==> config.mk <==
export PLATFORM = ihp-sg13g2
export DESIGN_NAME = pipe_skid_buf_flat
export DESIGN_NICKNAME = d
export VERILOG_FILES = /design/src/rtl/pipe_skid_buf_pkg.sv /design/src/rtl/pipe_skid_buf_if.sv /design/src/rtl/dfflr.sv /design/src/rtl/dffr.sv /design/src/rtl/pipe_skid_buf.sv /design/src/flat_wrapper.sv
export SDC_FILE = /design/constraint.sdc
export NUM_CORES = 1
export LEC_CHECK = 0
export BUFFER_PORTS_ARGS = -buffer_cell sg13g2_buf_4
export CAP_MARGIN = 10
export CELL_PAD_IN_SITES_DETAIL_PLACEMENT = 2
export CELL_PAD_IN_SITES_GLOBAL_PLACEMENT = 2
export CORE_MARGIN = 30
export CORE_UTILIZATION = 41
export CTS_CLUSTER_DIAMETER = 80
export DETAILED_ROUTE_END_ITERATION = 6
export GPL_TIMING_DRIVEN = 0
export PLACE_DENSITY_LB_ADDON = 0.1
export REMOVE_ABC_BUFFERS = 1
export SETUP_SLACK_MARGIN = 0.15
export SLEW_MARGIN = 40
export SYNTH_ARGS = -nofsm -noshare
export SYNTH_HDL_FRONTEND = slang
export SYNTH_HIERARCHICAL = 1
export SYNTH_SLANG_ARGS = --single-unit
==> constraint.sdc <==
create_clock -name clk -period 1.4 [get_ports clk]
set_input_delay 0.28 -clock clk [delete_from_list [all_inputs] [get_ports clk]]
set_output_delay 0.28 -clock clk [all_outputs]
set_load 0.02 [all_outputs]
==> src/rtl/pipe_skid_buf_pkg.sv <==
// rtl/pipe_skid_buf_pkg.sv - state encodings and decode helpers for the skid buffer
package pipe_skid_buf_pkg;

  typedef enum logic [1:0] {
    PSB_EMPTY = 2'b00,
    PSB_BUSY  = 2'b01,
    PSB_FULL  = 2'b11
  } psb_state_e;

  function automatic logic psb_holds_word(input logic [1:0] s);
    return s != PSB_EMPTY;
  endfunction

  function automatic logic psb_can_accept(input logic [1:0] s);
    return s != PSB_FULL;
  endfunction

endpackage

==> src/rtl/pipe_skid_buf_if.sv <==
// rtl/pipe_skid_buf_if.sv - upstream/downstream valid/ready handshake bundle
interface pipe_skid_buf_if #(
  parameter int WIDTH = 32
);
  logic             i_valid;
  logic             i_ready;
  logic [WIDTH-1:0] i_data;
  logic             o_valid;
  logic             o_ready;
  logic [WIDTH-1:0] o_data;

  modport slave (
    input  i_valid, i_data, o_ready,
    output i_ready, o_valid, o_data
  );

  modport master (
    output i_valid, i_data, o_ready,
    input  i_ready, o_valid, o_data
  );
endinterface

==> src/rtl/dfflr.sv <==
// rtl/dfflr.sv - load-enable async active-low reset register, resets to zero
module dfflr #(
  parameter int W = 1
) (
  input  logic         clk,
  input  logic         rst_n,
  input  logic         en,
  input  logic [W-1:0] d,
  output logic [W-1:0] q
);
  always_ff @(posedge clk or negedge rst_n) begin
    if (!rst_n)  q <= '0;
    else if (en) q <= d;
  end
endmodule

==> src/rtl/dffr.sv <==
// rtl/dffr.sv - async active-low reset register, resets to zero
module dffr #(
  parameter int W = 1
) (
  input  logic         clk,
  input  logic         rst_n,
  input  logic [W-1:0] d,
  output logic [W-1:0] q
);
  always_ff @(posedge clk or negedge rst_n) begin
    if (!rst_n) q <= '0;
    else        q <= d;
  end
endmodule

==> src/rtl/pipe_skid_buf.sv <==
// rtl/pipe_skid_buf.sv - two-entry skid buffer; i_ready decoded only from state flops
module pipe_skid_buf
  import pipe_skid_buf_pkg::*;
#(
  parameter int WIDTH = 32
) (
  input  logic           clk,
  input  logic           rst_n,
  input  logic           flush,
  pipe_skid_buf_if.slave bus
);

  logic [1:0]       state_q, state_d;
  logic             valid_q, valid_d;
  logic [WIDTH-1:0] main_q, main_d, skid_q;
  logic             main_en, skid_en, main_from_skid;
  logic             in_fire, out_fire;
  psb_state_e       state;

  assign state    = psb_state_e'(state_q);
  assign in_fire  = bus.i_valid & psb_can_accept(state_q);
  assign out_fire = valid_q & bus.o_ready;

  always_comb begin
    state_d        = state_q;
    main_en        = 1'b0;
    skid_en        = 1'b0;
    main_from_skid = 1'b0;
    // Flush wins: a handshake completing this cycle is consumed, nothing is stored.
    if (flush) begin
      state_d = PSB_EMPTY;
    end else begin
      case (state)
        PSB_EMPTY: begin
          if (in_fire) begin
            state_d = PSB_BUSY;
            main_en = 1'b1;
          end
        end
        PSB_BUSY: begin
          if (in_fire && out_fire) begin
            main_en = 1'b1;
          end else if (in_fire) begin
            state_d = PSB_FULL;
            skid_en = 1'b1;
          end else if (out_fire) begin
            state_d = PSB_EMPTY;
          end
        end
        PSB_FULL: begin
          if (out_fire) begin
            state_d        = PSB_BUSY;
            main_en        = 1'b1;
            main_from_skid = 1'b1;
          end
        end
        default: state_d = PSB_EMPTY;
      endcase
    end
  end

  assign main_d  = main_from_skid ? skid_q : bus.i_data;
  assign valid_d = psb_holds_word(state_d);

  dffr #(.W(2)) u_state (
    .clk   (clk),
    .rst_n (rst_n),
    .d     (state_d),
    .q     (state_q)
  );

  dffr #(.W(1)) u_valid (
    .clk   (clk),
    .rst_n (rst_n),
    .d     (valid_d),
    .q     (valid_q)
  );

  dfflr #(.W(WIDTH)) u_main (
    .clk   (clk),
    .rst_n (rst_n),
    .en    (main_en),
    .d     (main_d),
    .q     (main_q)
  );

  dfflr #(.W(WIDTH)) u_skid (
    .clk   (clk),
    .rst_n (rst_n),
    .en    (skid_en),
    .d     (bus.i_data),
    .q     (skid_q)
  );

  assign bus.o_valid = valid_q;
  assign bus.i_ready = psb_can_accept(state_q);
  assign bus.o_data  = main_q;

endmodule

==> src/flat_wrapper.sv <==
// flat-port wrapper written by rule: the top's interface ports become plain ports
module pipe_skid_buf_flat import pipe_skid_buf_pkg::*;
#(
  parameter int WIDTH = 32
)
  (clk, rst_n, flush, bus_i_valid, bus_i_data, bus_o_ready, bus_i_ready, bus_o_valid, bus_o_data);
  pipe_skid_buf_if #(.WIDTH(WIDTH)) bus_i ();
  input  logic clk;
  input  logic rst_n;
  input  logic flush;
  input wire logic [$bits(bus_i.i_valid)-1:0] bus_i_valid;
  input wire logic [$bits(bus_i.i_data)-1:0] bus_i_data;
  input wire logic [$bits(bus_i.o_ready)-1:0] bus_o_ready;
  output wire logic [$bits(bus_i.i_ready)-1:0] bus_i_ready;
  output wire logic [$bits(bus_i.o_valid)-1:0] bus_o_valid;
  output wire logic [$bits(bus_i.o_data)-1:0] bus_o_data;
  assign bus_i.i_valid = bus_i_valid;
  assign bus_i.i_data = bus_i_data;
  assign bus_i.o_ready = bus_o_ready;
  assign bus_i_ready = bus_i.i_ready;
  assign bus_o_valid = bus_i.o_valid;
  assign bus_o_data = bus_i.o_data;
  pipe_skid_buf #(.WIDTH(WIDTH)) u_core (.clk(clk), .rst_n(rst_n), .flush(flush), .bus(bus_i));
endmodule
==> ihp-sg13g2_excerpts/config.mk <==
# Some lines of ihp-sg13g2/config.mk
# A value set with ?= is a default, which the design's own settings replace.
export DONT_USE_CELLS += \
sg13g2_lgcp_1 \
sg13g2_sighold \
sg13g2_slgcp_1 \
sg13g2_dfrbp_2
export CORE_MARGIN ?= 17.5
export PLACE_DENSITY ?= 0.65
export MIN_ROUTING_LAYER    ?= Metal2
export MAX_ROUTING_LAYER    ?= Metal5
==> ihp-sg13g2_excerpts/tech.lef <==
# Some lines of ihp-sg13g2/lef/sg13g2_tech.lef
LAYER Metal2
  TYPE ROUTING ;
  DIRECTION VERTICAL ;
  PITCH 0.48 ;
  WIDTH 0.20 ;
END Metal2
LAYER Metal3
  TYPE ROUTING ;
  DIRECTION HORIZONTAL ;
  PITCH 0.42 ;
  WIDTH 0.20 ;
END Metal3
LAYER Metal4
  TYPE ROUTING ;
  DIRECTION VERTICAL ;
  PITCH 0.48 ;
  WIDTH 0.20 ;
END Metal4
LAYER Metal5
  TYPE ROUTING ;
  DIRECTION HORIZONTAL ;
  PITCH 0.42 ;
  WIDTH 0.20 ;
END Metal5
# Some lines of ihp-sg13g2/lef/sg13g2_stdcell.lef
SITE CoreSite
  CLASS CORE ;
  SIZE 0.48 BY 3.78 ;
END CoreSite
==> ihp-sg13g2_excerpts/setRC.tcl <==
# Some lines of ihp-sg13g2/setRC.tcl
# Resistance in kohm and capacitance in pF, per um of wire. Final timing uses extracted values instead.
set_layer_rc -layer Metal2 -resistance 2.53519E-03 -capacitance 1.69121E-04
set_layer_rc -layer Metal3 -resistance 1.54329E-03 -capacitance 1.82832E-04
set_layer_rc -layer Metal4 -resistance 6.31424E-04 -capacitance 1.66454E-04
set_layer_rc -layer Metal5 -resistance 6.84051E-04 -capacitance 8.57431E-05
set_wire_rc -signal -resistance 2.07259E-03 -capacitance 1.73072E-04
set_wire_rc -clock -resistance 2.48603E-03 -capacitance 1.44812E-04
==> ihp-sg13g2_excerpts/cells.lib <==
/* Excerpt of the cell library that the flow read, with its values unchanged. It holds, for a
   selection of cell families, the type with the most instances after synthesis (run 1). Some cells
   of the worst setup path after synthesis (run 1) are included. Delay tables are given for some
   arcs of that path, cut to the rows and columns near its slews and loads. Where several tables fit
   an arc's edges, the slowest sets its delay; tables that set no delay on this path are left out.
   Everything else is left out. */
/* ihp-sg13g2/lib/sg13g2_stdcell_typ_1p20V_25C.lib */
library (sg13g2_stdcell_typ_1p20V_25C) {
  delay_model : table_lookup;
  capacitive_load_unit (1,pf);
  leakage_power_unit : "1pW";
  time_unit : "1ns";
  voltage_unit : "1V";
  nom_temperature : 25;
  nom_voltage : 1.2;
  operating_conditions (sg13g2_stdcell_typ_1p20V_25C) {
    process : 1;
    temperature : 25;
    voltage : 1.2;
  }
  lu_table_template (TIMING_DELAY_7x7ds1) {
    variable_1 : input_net_transition;
    variable_2 : total_output_net_capacitance;
  }
  cell (sg13g2_buf_16) {
    area : 45.36;
    cell_leakage_power : 1385.39;
    pin (X) {
      direction : "output";
      function : "A";
      timing () {
        related_pin : "A";
        timing_sense : positive_unate;
        timing_type : combinational;
        cell_rise (TIMING_DELAY_7x7ds1) {
          index_1 ("0.0186, 0.0966, 0.174, 0.3294");
          index_2 ("0.001, 0.3744");
          values ( \
            "0.0559696, 0.129942", \
            "0.09361, 0.168776", \
            "0.118026, 0.195208", \
            "0.153532, 0.234971" \
          );
        }
      }
    }
    pin (A) {
      direction : "input";
      capacitance : 0.0170499;
    }
  }
  cell (sg13g2_dfrbpq_1) {
    area : 48.9888;
    cell_leakage_power : 510.516;
    pin (Q) {
      direction : "output";
      function : "IQ";
    }
    pin (CLK) {
      direction : "input";
      capacitance : 0.00276968;
    }
    pin (D) {
      direction : "input";
      capacitance : 0.00141962;
    }
    pin (RESET_B) {
      direction : "input";
      capacitance : 0.00508666;
    }
    ff (IQ,IQN) {
      clear : "RESET_B'";
      clocked_on : "CLK";
      next_state : "D";
    }
  }
  cell (sg13g2_mux2_1) {
    area : 18.144;
    cell_leakage_power : 246.339;
    pin (X) {
      direction : "output";
      function : "(!S*A0)+(S*A1)";
      timing () {
        related_pin : "S";
        timing_sense : negative_unate;
        timing_type : combinational;
        when : "(A0 * !A1)";
        cell_fall (TIMING_DELAY_7x7ds1) {
          index_1 ("0.0186, 0.0966");
          index_2 ("0.001, 0.0234");
          values ( \
            "0.138607, 0.204684", \
            "0.171992, 0.237997" \
          );
        }
      }
    }
    pin (A0) {
      direction : "input";
      capacitance : 0.00278055;
    }
    pin (A1) {
      direction : "input";
      capacitance : 0.00288461;
    }
    pin (S) {
      direction : "input";
      capacitance : 0.00505031;
    }
  }
  cell (sg13g2_mux2_2) {
    area : 19.9584;
    pin (X) {
      direction : "output";
      function : "(!S*A0)+(S*A1)";
      timing () {
        related_pin : "A1";
        timing_sense : positive_unate;
        timing_type : combinational;
        cell_fall (TIMING_DELAY_7x7ds1) {
          index_1 ("0.0186, 0.0966");
          index_2 ("0.001, 0.0468");
          values ( \
            "0.117097, 0.20561", \
            "0.1503, 0.239162" \
          );
        }
      }
    }
    pin (A0) {
      direction : "input";
      capacitance : 0.00277208;
    }
    pin (A1) {
      direction : "input";
      capacitance : 0.00287527;
    }
    pin (S) {
      direction : "input";
      capacitance : 0.00504218;
    }
  }
  cell (sg13g2_nand2_2) {
    area : 10.8864;
    pin (Y) {
      direction : "output";
      function : "!(A*B)";
      timing () {
        related_pin : "B";
        timing_sense : negative_unate;
        timing_type : combinational;
        cell_fall (TIMING_DELAY_7x7ds1) {
          index_1 ("0.0186, 0.0966, 0.174");
          index_2 ("0.001, 0.0468");
          values ( \
            "0.0335398, 0.133185", \
            "0.0573555, 0.170153", \
            "0.0707263, 0.201703" \
          );
        }
      }
    }
    pin (A) {
      direction : "input";
      capacitance : 0.00559162;
    }
    pin (B) {
      direction : "input";
      capacitance : 0.00571313;
    }
  }
  cell (sg13g2_nor2_1) {
    area : 7.2576;
    cell_leakage_power : 82.9235;
    pin (Y) {
      direction : "output";
      function : "!(A+B)";
    }
    pin (A) {
      direction : "input";
      capacitance : 0.00304068;
    }
    pin (B) {
      direction : "input";
      capacitance : 0.00291906;
    }
  }
  cell (sg13g2_nor3_1) {
    area : 9.072;
    pin (Y) {
      direction : "output";
      function : "!(A+B+C)";
      timing () {
        related_pin : "C";
        timing_sense : negative_unate;
        timing_type : combinational;
        cell_rise (TIMING_DELAY_7x7ds1) {
          index_1 ("0.0186, 0.0966");
          index_2 ("0.001, 0.0234");
          values ( \
            "0.05497, 0.255903", \
            "0.079928, 0.28532" \
          );
        }
      }
    }
    pin (A) {
      direction : "input";
      capacitance : 0.00301098;
    }
    pin (B) {
      direction : "input";
      capacitance : 0.00302226;
    }
    pin (C) {
      direction : "input";
      capacitance : 0.00289876;
    }
  }
}
## The excerpt's cells in the synthesized netlist (run 1)

Cells by type:

| library cell | number | total area (µm²) |
|---|---|---|
| mux2_1 | 90 | 1,633.0 |
| dfrbpq_1 | 67 | 3,282.2 |
| buf_16 | 8 | 362.9 |
| mux2_2 | 7 | 139.7 |
| nor2_1 | 3 | 21.8 |
| nand2_2 | 2 | 21.8 |
| nor3_1 | 1 | 9.1 |
| other types (6) | 8 | 127.0 |
| total | 186 | 5,597.4 |

## Slew, load and delay along the worst setup path after synthesis (run 1)

No wires, ideal clock.

| start of the path | value |
|---|---|
| kind | input to register |
| input arrival | 0.2800 ns |

Arc by arc:

| library cell | pins | transitions | slew at the input (ns) | fanout | load (pF) | arc delay (ns) | output arrival (ns) |
|---|---|---|---|---|---|---|---|
| nand2_2 | B->Y | rise->fall | 0.0000 | 4 | 0.0143 | 0.0558 | 0.3358 |
| mux2_2 | A1->X | fall->fall | 0.0688 | 1 | 0.0028 | 0.1420 | 0.4778 |
| nor3_1 | C->Y | fall->rise | 0.0371 | 1 | 0.0173 | 0.2082 | 0.6860 |
| buf_16 | A->X | rise->rise | 0.2512 | 5 | 0.0622 | 0.1487 | 0.8346 |
| buf_16 | A->X | rise->rise | 0.0396 | 10 | 0.0510 | 0.0760 | 0.9107 |
| mux2_1 | S->X | rise->fall | 0.0275 | 1 | 0.0014 | 0.1437 | 1.0544 |

| end of the path | value |
|---|---|
| arrival | 1.0544 ns |
| data required time | 1.2779 ns |
| slack | 0.2236 ns |

==> results of run 1 <==
-- how the worst min path moves through the flow --
stage	start	to	slack (ns)	cells after the start
floorplan	u_core/u_skid/q[0]	u_core/u_skid/q[0]	0.30	1
global placement	u_core/u_skid/q[12]	u_core/u_skid/q[12]	0.31	1
detailed placement	u_core/u_skid/q[27]	u_core/u_skid/q[27]	0.31	1
CTS	flush	u_core/u_valid/q	0.08	2
global route	flush	u_core/u_valid/q	0.08	2
finish	flush	u_core/u_valid/q	0.1	2
-- layer usage --
metal | up-vias | global-route usage, %
Metal3 | 2 | 8.60
Metal1 | 947 | -
Metal5 | - | 0
Metal2 | 822 | 11.7
Metal4 | 0 | 0
-- per-stage QoR --
stage               hold WS, ns  worst slack, ns  area, um^2
CTS                      0.0842            0.167        6930
global route             0.0803            0.153        6970
detailed placement        0.310           -0.420        6360
finish                   0.0982            0.233        6970
floorplan                 0.299            -1.12        5160
global placement          0.309            -2.19        6180
-- cells in the final DEF (no fill, tap or decap) --
| cell | Yosys | routed |
|---|---|---|
| sg13g2_nand2_2 | 2 | 2 |
| sg13g2_buf_1 | 0 | 12 |
| sg13g2_mux2_2 | 7 | 7 |
| sg13g2_mux2_1 | 90 | 90 |
| sg13g2_nor3_1 | 1 | 1 |
| sg13g2_dfrbpq_2 | 0 | 2 |
| sg13g2_a21oi_1 | 1 | 1 |
| sg13g2_buf_2 | 0 | 4 |
| sg13g2_o21ai_1 | 1 | 1 |
| sg13g2_nand3b_1 | 1 | 1 |
| sg13g2_buf_8 | 3 | 21 |
| sg13g2_dfrbpq_1 | 67 | 65 |
| sg13g2_inv_1 | 0 | 13 |
| sg13g2_buf_4 | 0 | 77 |
| sg13g2_nor2_1 | 3 | 3 |
| sg13g2_nand2b_1 | 1 | 1 |
| sg13g2_nor3_2 | 1 | 1 |
-- repair_timing --
item / in CTS / in global routing
gates resized for setup: 25 / 8
setup buffers: 1 / 1
setup endpoints to repair: 53 / 33
-- cell families after synthesis --
logic type,count (synthesis)
mux,97
flops,67
buf+inv,11
simple gates,9
compound gates,2
-- state kept, by name, summed over array words and instances (netlist names) --
name,cells
u_core/u_main/q,32
u_core/u_skid/q,32
u_core/u_state/q,2
u_core/u_valid/q,1
-- worst reg2reg max path: stages (launching register included) --
cell	delay, ns
sg13g2_dfrbpq_2	0.21
sg13g2_nand2_2	0.07
sg13g2_nor3_2	0.09
sg13g2_buf_4	0.14
sg13g2_buf_8	0.10
sg13g2_buf_4	0.14
sg13g2_mux2_2	0.19
sg13g2_mux2_1	0.11
-- power by group through the flow --
stage	Clock, mW	Combinational [mW]	Sequential (mW)
after CTS	1.48	0.863	3.33
after global placement	0	0.859	3.33
after detailed placement	0	0.851	3.34
after global routing	1.55	0.907	3.36
after floorplan	0	0.330	3.42
final	1.45	0.838	3.32
-- area by class of cell --
class,instances,area share [%]
Clock buffer,17,5.62
Clock inverter,13,1.01
Multi-Input combinational cell,108,27.0
Sequential cell,67,47.1
Timing Repair Buffer,97,19.3
==> results.txt, run 1 <==
----------------------------------------------------
[Clocking]
  Clk Tree Root Cell ... sg13g2_buf_4
  Number of hold buffers added after cts ... 0
  CTS clk-pin slew, worst paths ... 0.03 ns
  TritonCTS clock tree ... done
  Worst-case clock buffer depth ... 2
  Clock sink count ... 67
  H-tree depth ... 4
  Clock insertion delay at the later pin of the skew report ... 0.33 ns
  Total clock buffers created by CTS ... 17

[Critical path]
  Critical path launch point ... u_core/u_state/q[1]
  Family with the most delay on the worst path ... buffers and inverters
  Slowest cell on crit path ... sg13g2_dfrbpq_2
  FF-to-FF setup slack ... 0.23 ns
  Kind of end point of the critical path ... flip-flop
  Reg2Reg Launch Point ... u_core/u_state/q[1]
  Category of the most critical setup path ... reg2reg
  Maximum cell stage delay along the critical path ... 0.21 ns
  R2r worst-path depth ... 7
  Critical-path maximum fanout ... 8
  Dominant cell type by count on the critical path ... sg13g2_buf_4
  Last element of the critical path ... u_core/u_main/q[0]
  Worst-path cell chain ... nand2_2 -> nor3_2 -> buf_4 -> buf_8 -> buf_4 -> mux2_2 -> mux2_1
  Critical path startpoint category ... flip-flop
  Critical register-to-register path endpoint ... u_core/u_main/q[0]
  Data required time at the worst endpoint ... 1.62 ns
  Cell count along the critical path ... 7
  Data arrival time at the worst-slack endpoint ... 1.38 ns
  Crit path buf inv count ... 3

[Final layout]
  Post-route core utilization ... 52.9%
  Non-filler cells, final ... 302
  Synth-to-layout area growth ... 24.6%
  Net count, final ... 328
  Layout fillers ... 736
  N_diodes ... 0
  Area of the multi-input gates ... 1880 um^2
  Ratio of cells with drive above 1 in the final layout ... 37.7%
  Register cell area after layout ... 3290 um^2

[Synth]
  Parity-gate share of the synthesized area counting xor and xnor cells ... 0%
  Mean instance size in the synthesized netlist ... 30.1 um^2
  Sequential-to-total area share from yosys stat ... 58.6%
  Complex-gate fraction of the synthesized area ... 0.324%
  Number of cells produced by synthesis ... 186
  Netlist area before placement ... 5600 um^2
  Fraction of synthesized area in multiplexers ... 31.7%
  Synth top area cells ... sg13g2_dfrbpq_1 (59%), sg13g2_mux2_1 (29%), sg13g2_buf_16 (6.5%)
  Post-synth top area share ... 58.6%
  Most numerous cell types in the synthesized netlist ... sg13g2_mux2_1 (90), sg13g2_dfrbpq_1 (67), sg13g2_buf_16 (8)
  Syn. warnings ... 8
  Dominant combinational cell family by area after synthesis ... multiplexers
  Leading area contributor after synthesis ... sg13g2_dfrbpq_1
  Number of synthesized register bits ... 67
  Post-synthesis share of cell area spent on and, or, nand and nor gates ... 1.62%
  Cell with the most instances after synthesis ... sg13g2_mux2_1
  Synth unique cells ... 13
  Ys flop type ... sg13g2_dfrbpq_1

[Timing]
  Number of max-fanout violations in the final report ... 1
  Setup violation total in the final timing report ... 0
  Worst setup skew after layout ... 0.00231 ns
  Max Fclk ... 0.857 GHz
  Normalized max-slew margin ... 90.0%
  Tmin final ... 1.17 ns
  Aggregate negative setup slack ... 0 ns
  RSZ-0062 raised after global routing ... no
  Endpoints failing hold ... 0
  Tcrit/Tclk final ... 83.4%
  Max Slew Vio Count ... 0
  Slew of the pin with the lowest slew margin ... 0.250 ns

[GRT]
  Maximum number of pins on one net before global-route repair ... 17
  Wire length of the first global-routing pass ... 16400 um
  Remaining global-route overflow ... 0
  Antenna violations before repair ... 0
  Via count of the first global-routing pass ... 2161
  All-Layer GR Usage ... 5.00%

[Placement]
  Number of I/O port buffers ... 70
  HPWL after detailed placement ... 8550 um
  Placed cell count ... 270
  Routability-driven placement congestion ratio ... 0.525

[Routing]
  Remaining antenna violation count after routing ... 0
  Drt via density ... 5.86
  Amount of wire on Metal3 after detailed routing ... 5300 um
  Wire length after detailed routing ... 11200 um
  Wire length on Metal4 ... 6 um
  Metal2 layer wirelength in the final routing ... 5870 um
  Iter 0 DRT Violations ... 74
  Number of design rule violations left after detail routing ... 0
  Iteration count of the initial detailed-routing pass ... 4
  Highest routed layer ... Metal4
  Routed length per instance ... 37.0 um
  Total number of vias ... 1771

[Floorplan]
  Row Count ... 30
  IO Pins ... 71
  Effective utilization at floorplan ... 42.5%
  Number of well-tap cells placed ... 0
  Die Span Y ... 177 um
  Core area ... 13200 um^2
  Die boundary width ... 177 um
  Die area ... 31300 um^2

[Power and ir drop]
  Cell internal pwr ... 4.57 mW
  Power share of the sequential group ... 59.2%
  Net switching component of the power ... 1.04 mW
  Share of power burned in combinational logic ... 14.9%
  Cell area power density ... 805 nW/um^2
  Post-layout power ... 5.61 mW
  VDD IR max ... 0.00745 V
  Static Leakage ... 442 nW
  Fraction of power consumed by the clock network ... 25.9%
  Switch share ... 18.5%

[Outcome]
  Status ... finished with violations
  Failing checks ... fanout limit

[Run]
  Number of maximum-capacitance constraint violations ... 0

[Worst hold path]
  Worst hold-check path type ... in2reg

----------------------------------------------------
Note: power is estimated with default switching activity, not from simulation.
==> run 2: changes to the inputs <==
==> constraint.sdc (replaced) <==
create_clock -name clk -period 1.1 [get_ports clk]
set_input_delay 0.22 -clock clk [delete_from_list [all_inputs] [get_ports clk]]
set_output_delay 0.22 -clock clk [all_outputs]
set_load 0.02 [all_outputs]
==> run 2 against run 1 <==
Effect of this change:
- the run ends with fanout limit, setup timing unresolved
- setup slack lost 0.30 ns
- highest routed layer unchanged
- clock power is 28% higher
- sequential share of layout area is 5.4 points lower
- via count increased by 10%
- die area unchanged
- sequential power up 28%
- flip-flop and latch count is the same
- core utilization increased by 6.9 points
==> results.txt, run 2 (synthesis gave the netlist of run 1 again) <==
----------------------------------------------------
[Outcome]
  Status ... finished with violations
  Failing checks ... fanout limit, setup timing

[Clocking]
  Clock insertion delay at the later pin of the skew report ... 0.33 ns
  Clk Tree Root Cell ... sg13g2_buf_4
  Number of hold buffers added after cts ... 0
  H-tree depth ... 4
  Total clock buffers created by CTS ... 17
  CTS clk-pin slew, worst paths ... 0.03 ns
  Worst-case clock buffer depth ... 2
  Clock sink count ... 67
  TritonCTS clock tree ... done

[Critical path]
  Crit path buf inv count ... 9
  Family with the most delay on the worst path ... buffers and inverters
  Data required time at the worst endpoint ... 1.31 ns
  Dominant cell type by count on the critical path ... sg13g2_buf_1
  Critical path startpoint category ... flip-flop
  Critical-path maximum fanout ... 4
  Slowest cell on crit path ... sg13g2_dfrbpq_2
  Data arrival time at the worst-slack endpoint ... 1.38 ns
  Worst-path cell chain ... nand3b_1 -> buf_1 -> buf_2 -> buf_2 -> buf_1 -> buf_1 -> buf_1 -> buf_1 -> buf_1 -> buf_2 -> nor2_2
  Kind of end point of the critical path ... flip-flop
  Category of the most critical setup path ... reg2reg
  Maximum cell stage delay along the critical path ... 0.22 ns

[Power and ir drop]
  VDD IR max ... 0.0102 V
  Cell area power density ... 927 nW/um^2
  Static Leakage ... 416 nW
  Post-layout power ... 7.31 mW

[Placement]
  Routability-driven placement congestion ratio ... 0.525
  HPWL after detailed placement ... 8550 um
  Placed cell count ... 270
  Worst-case setup slack after placement ... -0.660 ns
  Placed cell areas ... 6360 um^2
  Number of I/O port buffers ... 70

[Routing]
  Iteration count of the initial detailed-routing pass ... 4
  Total number of vias ... 1955
  Iter 0 DRT Violations ... 62
  Wire length after detailed routing ... 13000 um
  Drt via density ... 5.85
  Remaining antenna violation count after routing ... 0
  Number of design rule violations left after detail routing ... 0
  Routed length per instance ... 38.9 um

[Timing]
  Aggregate negative setup slack ... -0.954 ns
  Number of max-fanout violations in the final report ... 1
  Tcrit/Tclk final ... 106%
  Tmin final ... 1.17 ns
  Normalized max-slew margin ... 90.3%
  Setup violation total in the final timing report ... 29
  Slew of the pin with the lowest slew margin ... 0.243 ns
  Slack of the critical path ... -0.0657 ns
  RSZ-0062 raised after global routing ... yes
  Max Fclk ... 0.858 GHz
  Worst setup skew after layout ... 0.00290 ns
  Endpoints failing hold ... 0
  Max Slew Vio Count ... 0
  Hold WS ... 0.0414 ns

[GRT]
  Wire length of the first global-routing pass ... 17700 um
  Via count of the first global-routing pass ... 2255
  Maximum number of pins on one net before global-route repair ... 17
  Antenna violations before repair ... 0
  Remaining global-route overflow ... 0
  All-Layer GR Usage ... 5.39%

[Floorplan]
  IO Pins ... 71
  Die area ... 31300 um^2
  Die boundary width ... 177 um
  Die Span Y ... 177 um
  Core area ... 13200 um^2
  Row Count ... 30
  Number of well-tap cells placed ... 0
  Effective utilization at floorplan ... 42.5%

[Final layout]
  Net count, final ... 360
  Commonest non-fill, non-tap cell in the layout ... sg13g2_mux2_1
  Post-route core utilization ... 59.8%
  Most frequent cells in the layout ... sg13g2_mux2_1 (90), sg13g2_buf_4 (71), sg13g2_dfrbpq_1 (64), sg13g2_buf_8 (31), sg13g2_buf_1 (24)
  Largest regs ... u_core/u_main/q: 32 flops, u_core/u_skid/q: 32 flops, u_core/u_state/q: 2 flops
  Non-filler cells, final ... 334
  Ratio of cells with drive above 1 in the final layout ... 41.3%
  Final design instance area without fill ... 7880 um^2
  N_diodes ... 0
  Synth-to-layout area growth ... 40.8%

[Worst hold path]
  Worst hold-check path type ... in2reg

[Run]
  Number of maximum-capacitance constraint violations ... 0

----------------------------------------------------
==> run 2: cell types whose count changed in the layout (fill, tap and decap cells not counted), sizes merged <==
| cell | delta |
|---|---|
| buf | +32 |
==> run 2: path summary, 6_finish.rpt <==
kind                                     startpoint  cells after the start                  end  slack [ns]
worst max-delay path            u_core/u_state/q[0]                     11  u_core/u_state/q[1]       -0.07
worst min-delay path                          flush                      2  u_core/u_state/q[0]        0.04
worst max register to register  u_core/u_state/q[0]                     11  u_core/u_state/q[1]       -0.07
worst min register to register  u_core/u_main/q[10]                      1  u_core/u_main/q[10]        0.32
max in group asynchronous                     rst_n                      4   u_core/u_main/q[5]        0.26
min in group asynchronous                     rst_n                      2   u_core/u_skid/q[8]        0.25
==> run 2: area by class of cell <==
cell class	instances	area, um^2
clock buffers	17	392
flip-flops and latches	67	3290
fillers	671	5290
repair buffers	129	2230
multi-input cells	108	1900
clock inverters	13	70.8
==> run 2: power breakdown <==
part	internal (mW)	switching [mW]
Sequential	4.03	0.215
Clock	1.13	0.724
Combinational	0.753	0.453
==> run 2: repair_timing <==
action                     4_1_cts  5_1_grt
pin swaps                        5        3
hold endpoints to repair         0        0
resized for setup               61       32
setup endpoints to repair       63       67
setup buffers                   20       14
==> run 2: metal layers <==
metal	routed length [um]	vias to the layer above	part of all wire [%]	GRT usage, %
Metal1	-	1017	-	-
Metal2	7280	935	56	13.2
Metal3	5710	3	44	8.79
Metal4	7	0	0.054	0
Metal5	0	-	0	0
==> run 3: changes to the inputs <==
--- a/config.mk
+++ b/config.mk
@@ -9,7 +9,7 @@
 export CAP_MARGIN = 10
 export CELL_PAD_IN_SITES_DETAIL_PLACEMENT = 2
 export CELL_PAD_IN_SITES_GLOBAL_PLACEMENT = 2
-export CORE_MARGIN = 30
+export CORE_ASPECT_RATIO = 1.5
 export CORE_UTILIZATION = 41
 export CTS_CLUSTER_DIAMETER = 80
 export DETAILED_ROUTE_END_ITERATION = 6
==> run 3 against run 2 <==
Effect of this change:
- the run still ends with fanout limit, setup timing unresolved
- routed wire length is 11% lower
- sequential power hardly changed
- clock-buffer cell count stayed put
- flip-flop and latch count stayed put
- core utilization is 0.53 points lower
- sequential share of layout area hardly changed
- fmax is 1.7% higher
- non-clock buffer count is 13 lower
- highest routed layer unchanged
==> results.txt, run 3 (synthesis gave the netlist of run 1 again) <==
----------------------------------------------------
[Floorplan]
  Row Count ... 37
  Die Span Y ... 178 um
  Core area ... 13300 um^2
  Die area ... 23200 um^2
  Number of well-tap cells placed ... 0
  IO Pins ... 71
  Die boundary width ... 130 um
  Effective utilization at floorplan ... 42.1%

[Clocking]
  Clk Tree Root Cell ... sg13g2_buf_8
  Clock sink count ... 67
  Worst-case clock buffer depth ... 2
  Clock insertion delay at the later pin of the skew report ... 0.29 ns
  TritonCTS clock tree ... done
  CTS clk-pin slew, worst paths ... 0.03 ns
  H-tree depth ... 4
  Number of hold buffers added after cts ... 0
  Total clock buffers created by CTS ... 17

[Placement]
  Worst-case setup slack after placement ... -0.440 ns
  HPWL after detailed placement ... 7700 um
  Placed cell count ... 270
  Number of I/O port buffers ... 70
  Routability-driven placement congestion ratio ... 0.502
  Placed cell areas ... 6360 um^2

[Timing]
  Normalized max-slew margin ... 90.1%
  Max Slew Vio Count ... 0
  Tmin final ... 1.15 ns
  Tcrit/Tclk final ... 104%
  RSZ-0062 raised after global routing ... yes
  Slew of the pin with the lowest slew margin ... 0.249 ns
  Endpoints failing hold ... 0
  Aggregate negative setup slack ... -0.0464 ns
  Number of max-fanout violations in the final report ... 1
  Setup violation total in the final timing report ... 1
  Worst setup skew after layout ... 0.00423 ns
  Slack of the critical path ... -0.0464 ns
  Max Fclk ... 0.872 GHz

[Power and ir drop]
  VDD IR max ... 0.00899 V
  Post-layout power ... 8.49 mW
  Static Leakage ... 422 nW
  Cell area power density ... 1080 nW/um^2

[Final layout]
  N_diodes ... 0
  Non-filler cells, final ... 321
  Net count, final ... 347
  Layout fillers ... 680
  Area of the multi-input gates ... 1900 um^2
  Synth-to-layout area growth ... 40.8%
  Final design instance area without fill ... 7880 um^2
  Commonest non-fill, non-tap cell in the layout ... sg13g2_mux2_1
  Register cell area after layout ... 3290 um^2
  Ratio of cells with drive above 1 in the final layout ... 39.3%
  Most frequent cells in the layout ... sg13g2_mux2_1 (90), sg13g2_buf_4 (70), sg13g2_dfrbpq_1 (64), sg13g2_buf_16 (25), sg13g2_buf_1 (23)
  Largest regs ... u_core/u_main/q: 32 flops, u_core/u_skid/q: 32 flops, u_core/u_state/q: 2 flops

[Critical path]
  Critical path startpoint category ... flip-flop
  Category of the most critical setup path ... reg2reg
  Critical-path maximum fanout ... 4
  Data arrival time at the worst-slack endpoint ... 1.31 ns
  Data required time at the worst endpoint ... 1.27 ns
  Kind of end point of the critical path ... flip-flop

[GRT]
  Maximum number of pins on one net before global-route repair ... 17
  Antenna violations before repair ... 0
  All-Layer GR Usage ... 6.99%
  Via count of the first global-routing pass ... 2281
  Wire length of the first global-routing pass ... 17200 um
  Remaining global-route overflow ... 0

[Routing]
  Total number of vias ... 1907
  Remaining antenna violation count after routing ... 0
  Number of design rule violations left after detail routing ... 0
  Drt via density ... 5.94
  Wire length after detailed routing ... 11500 um
  Routed length per instance ... 35.9 um
  Iter 0 DRT Violations ... 51
  Iteration count of the initial detailed-routing pass ... 4

[Outcome]
  Status ... finished with violations
  Failing checks ... fanout limit, setup timing

[Worst hold path]
  Worst hold-check path type ... in2reg

[Run]
  Number of maximum-capacitance constraint violations ... 0

----------------------------------------------------
## run 3: cell types whose count changed in the layout (fill, tap and decap cells not counted), sizes merged
cell  before  now
buf      146  133
## run 3: what timing repair did
| action | CTS | global route |
|---|---|---|
| endpoints found under the setup margin | 64 | 73 |
| pin swaps | 5 | 4 |
| setup buffers | 17 | 4 |
| resized for setup | 58 | 11 |
## run 3: worst max-delay path, cell delays in order, from the launching register on
cell	delay, ns
sg13g2_dfrbpq_2	0.18
sg13g2_nand2_2	0.05
sg13g2_nand3b_1	0.10
sg13g2_buf_1	0.10
sg13g2_buf_1	0.08
sg13g2_buf_1	0.07
sg13g2_buf_1	0.06
sg13g2_buf_1	0.06
sg13g2_buf_1	0.06
sg13g2_buf_1	0.06
sg13g2_buf_1	0.07
sg13g2_buf_2	0.07
sg13g2_nor2_2	0.04
## run 3: where the power goes
group          internal [mW]  switching (mW)
logic                  0.724           0.430
clock network           2.21           0.883
registers               4.04           0.211
total                   6.97            1.52
## run 3: final cells by class
cell class	instances	share of cell area, %
Clock inverter	13	0.898
Sequential cell	67	41.7
Clock buffer	17	9.51
Timing Repair Buffer	116	23.8
Multi-Input combinational cell	108	24.1
## run 3: worst paths after layout
check                                          from  depth (start not counted)                   to  slack, ns
worst max-delay path               u_core/u_valid/q                         12  u_core/u_state/q[1]      -0.05
worst min-delay path                          flush                          2  u_core/u_state/q[0]       0.09
worst max register to register     u_core/u_valid/q                         12  u_core/u_state/q[1]      -0.05
worst min register to register  u_core/u_skid/q[15]                          1  u_core/u_skid/q[15]       0.32
max in group asynchronous                     rst_n                          4  u_core/u_main/q[11]       0.21
min in group asynchronous                     rst_n                          2  u_core/u_skid/q[31]       0.30
## run 3: per-layer routing
layer / share of wire (%) / vias up / wire length [um] / global-route usage, %
Metal1: - / 1002 / - / -
Metal2: 58 / 899 / 6670 / 18.6
Metal3: 42 / 6 / 4810 / 10.5
Metal4: 0.30 / 0 / 35 / 0
Metal5: 0 / - / 0 / 0
## run 3: metrics by stage
step                utilization (%)  hold slack, ns
CTS                            58.3          0.0633
detailed placement             47.9           0.310
floorplan                         -           0.277
finish                         59.3          0.0869
global route                   59.3          0.0739
global placement               46.5           0.309
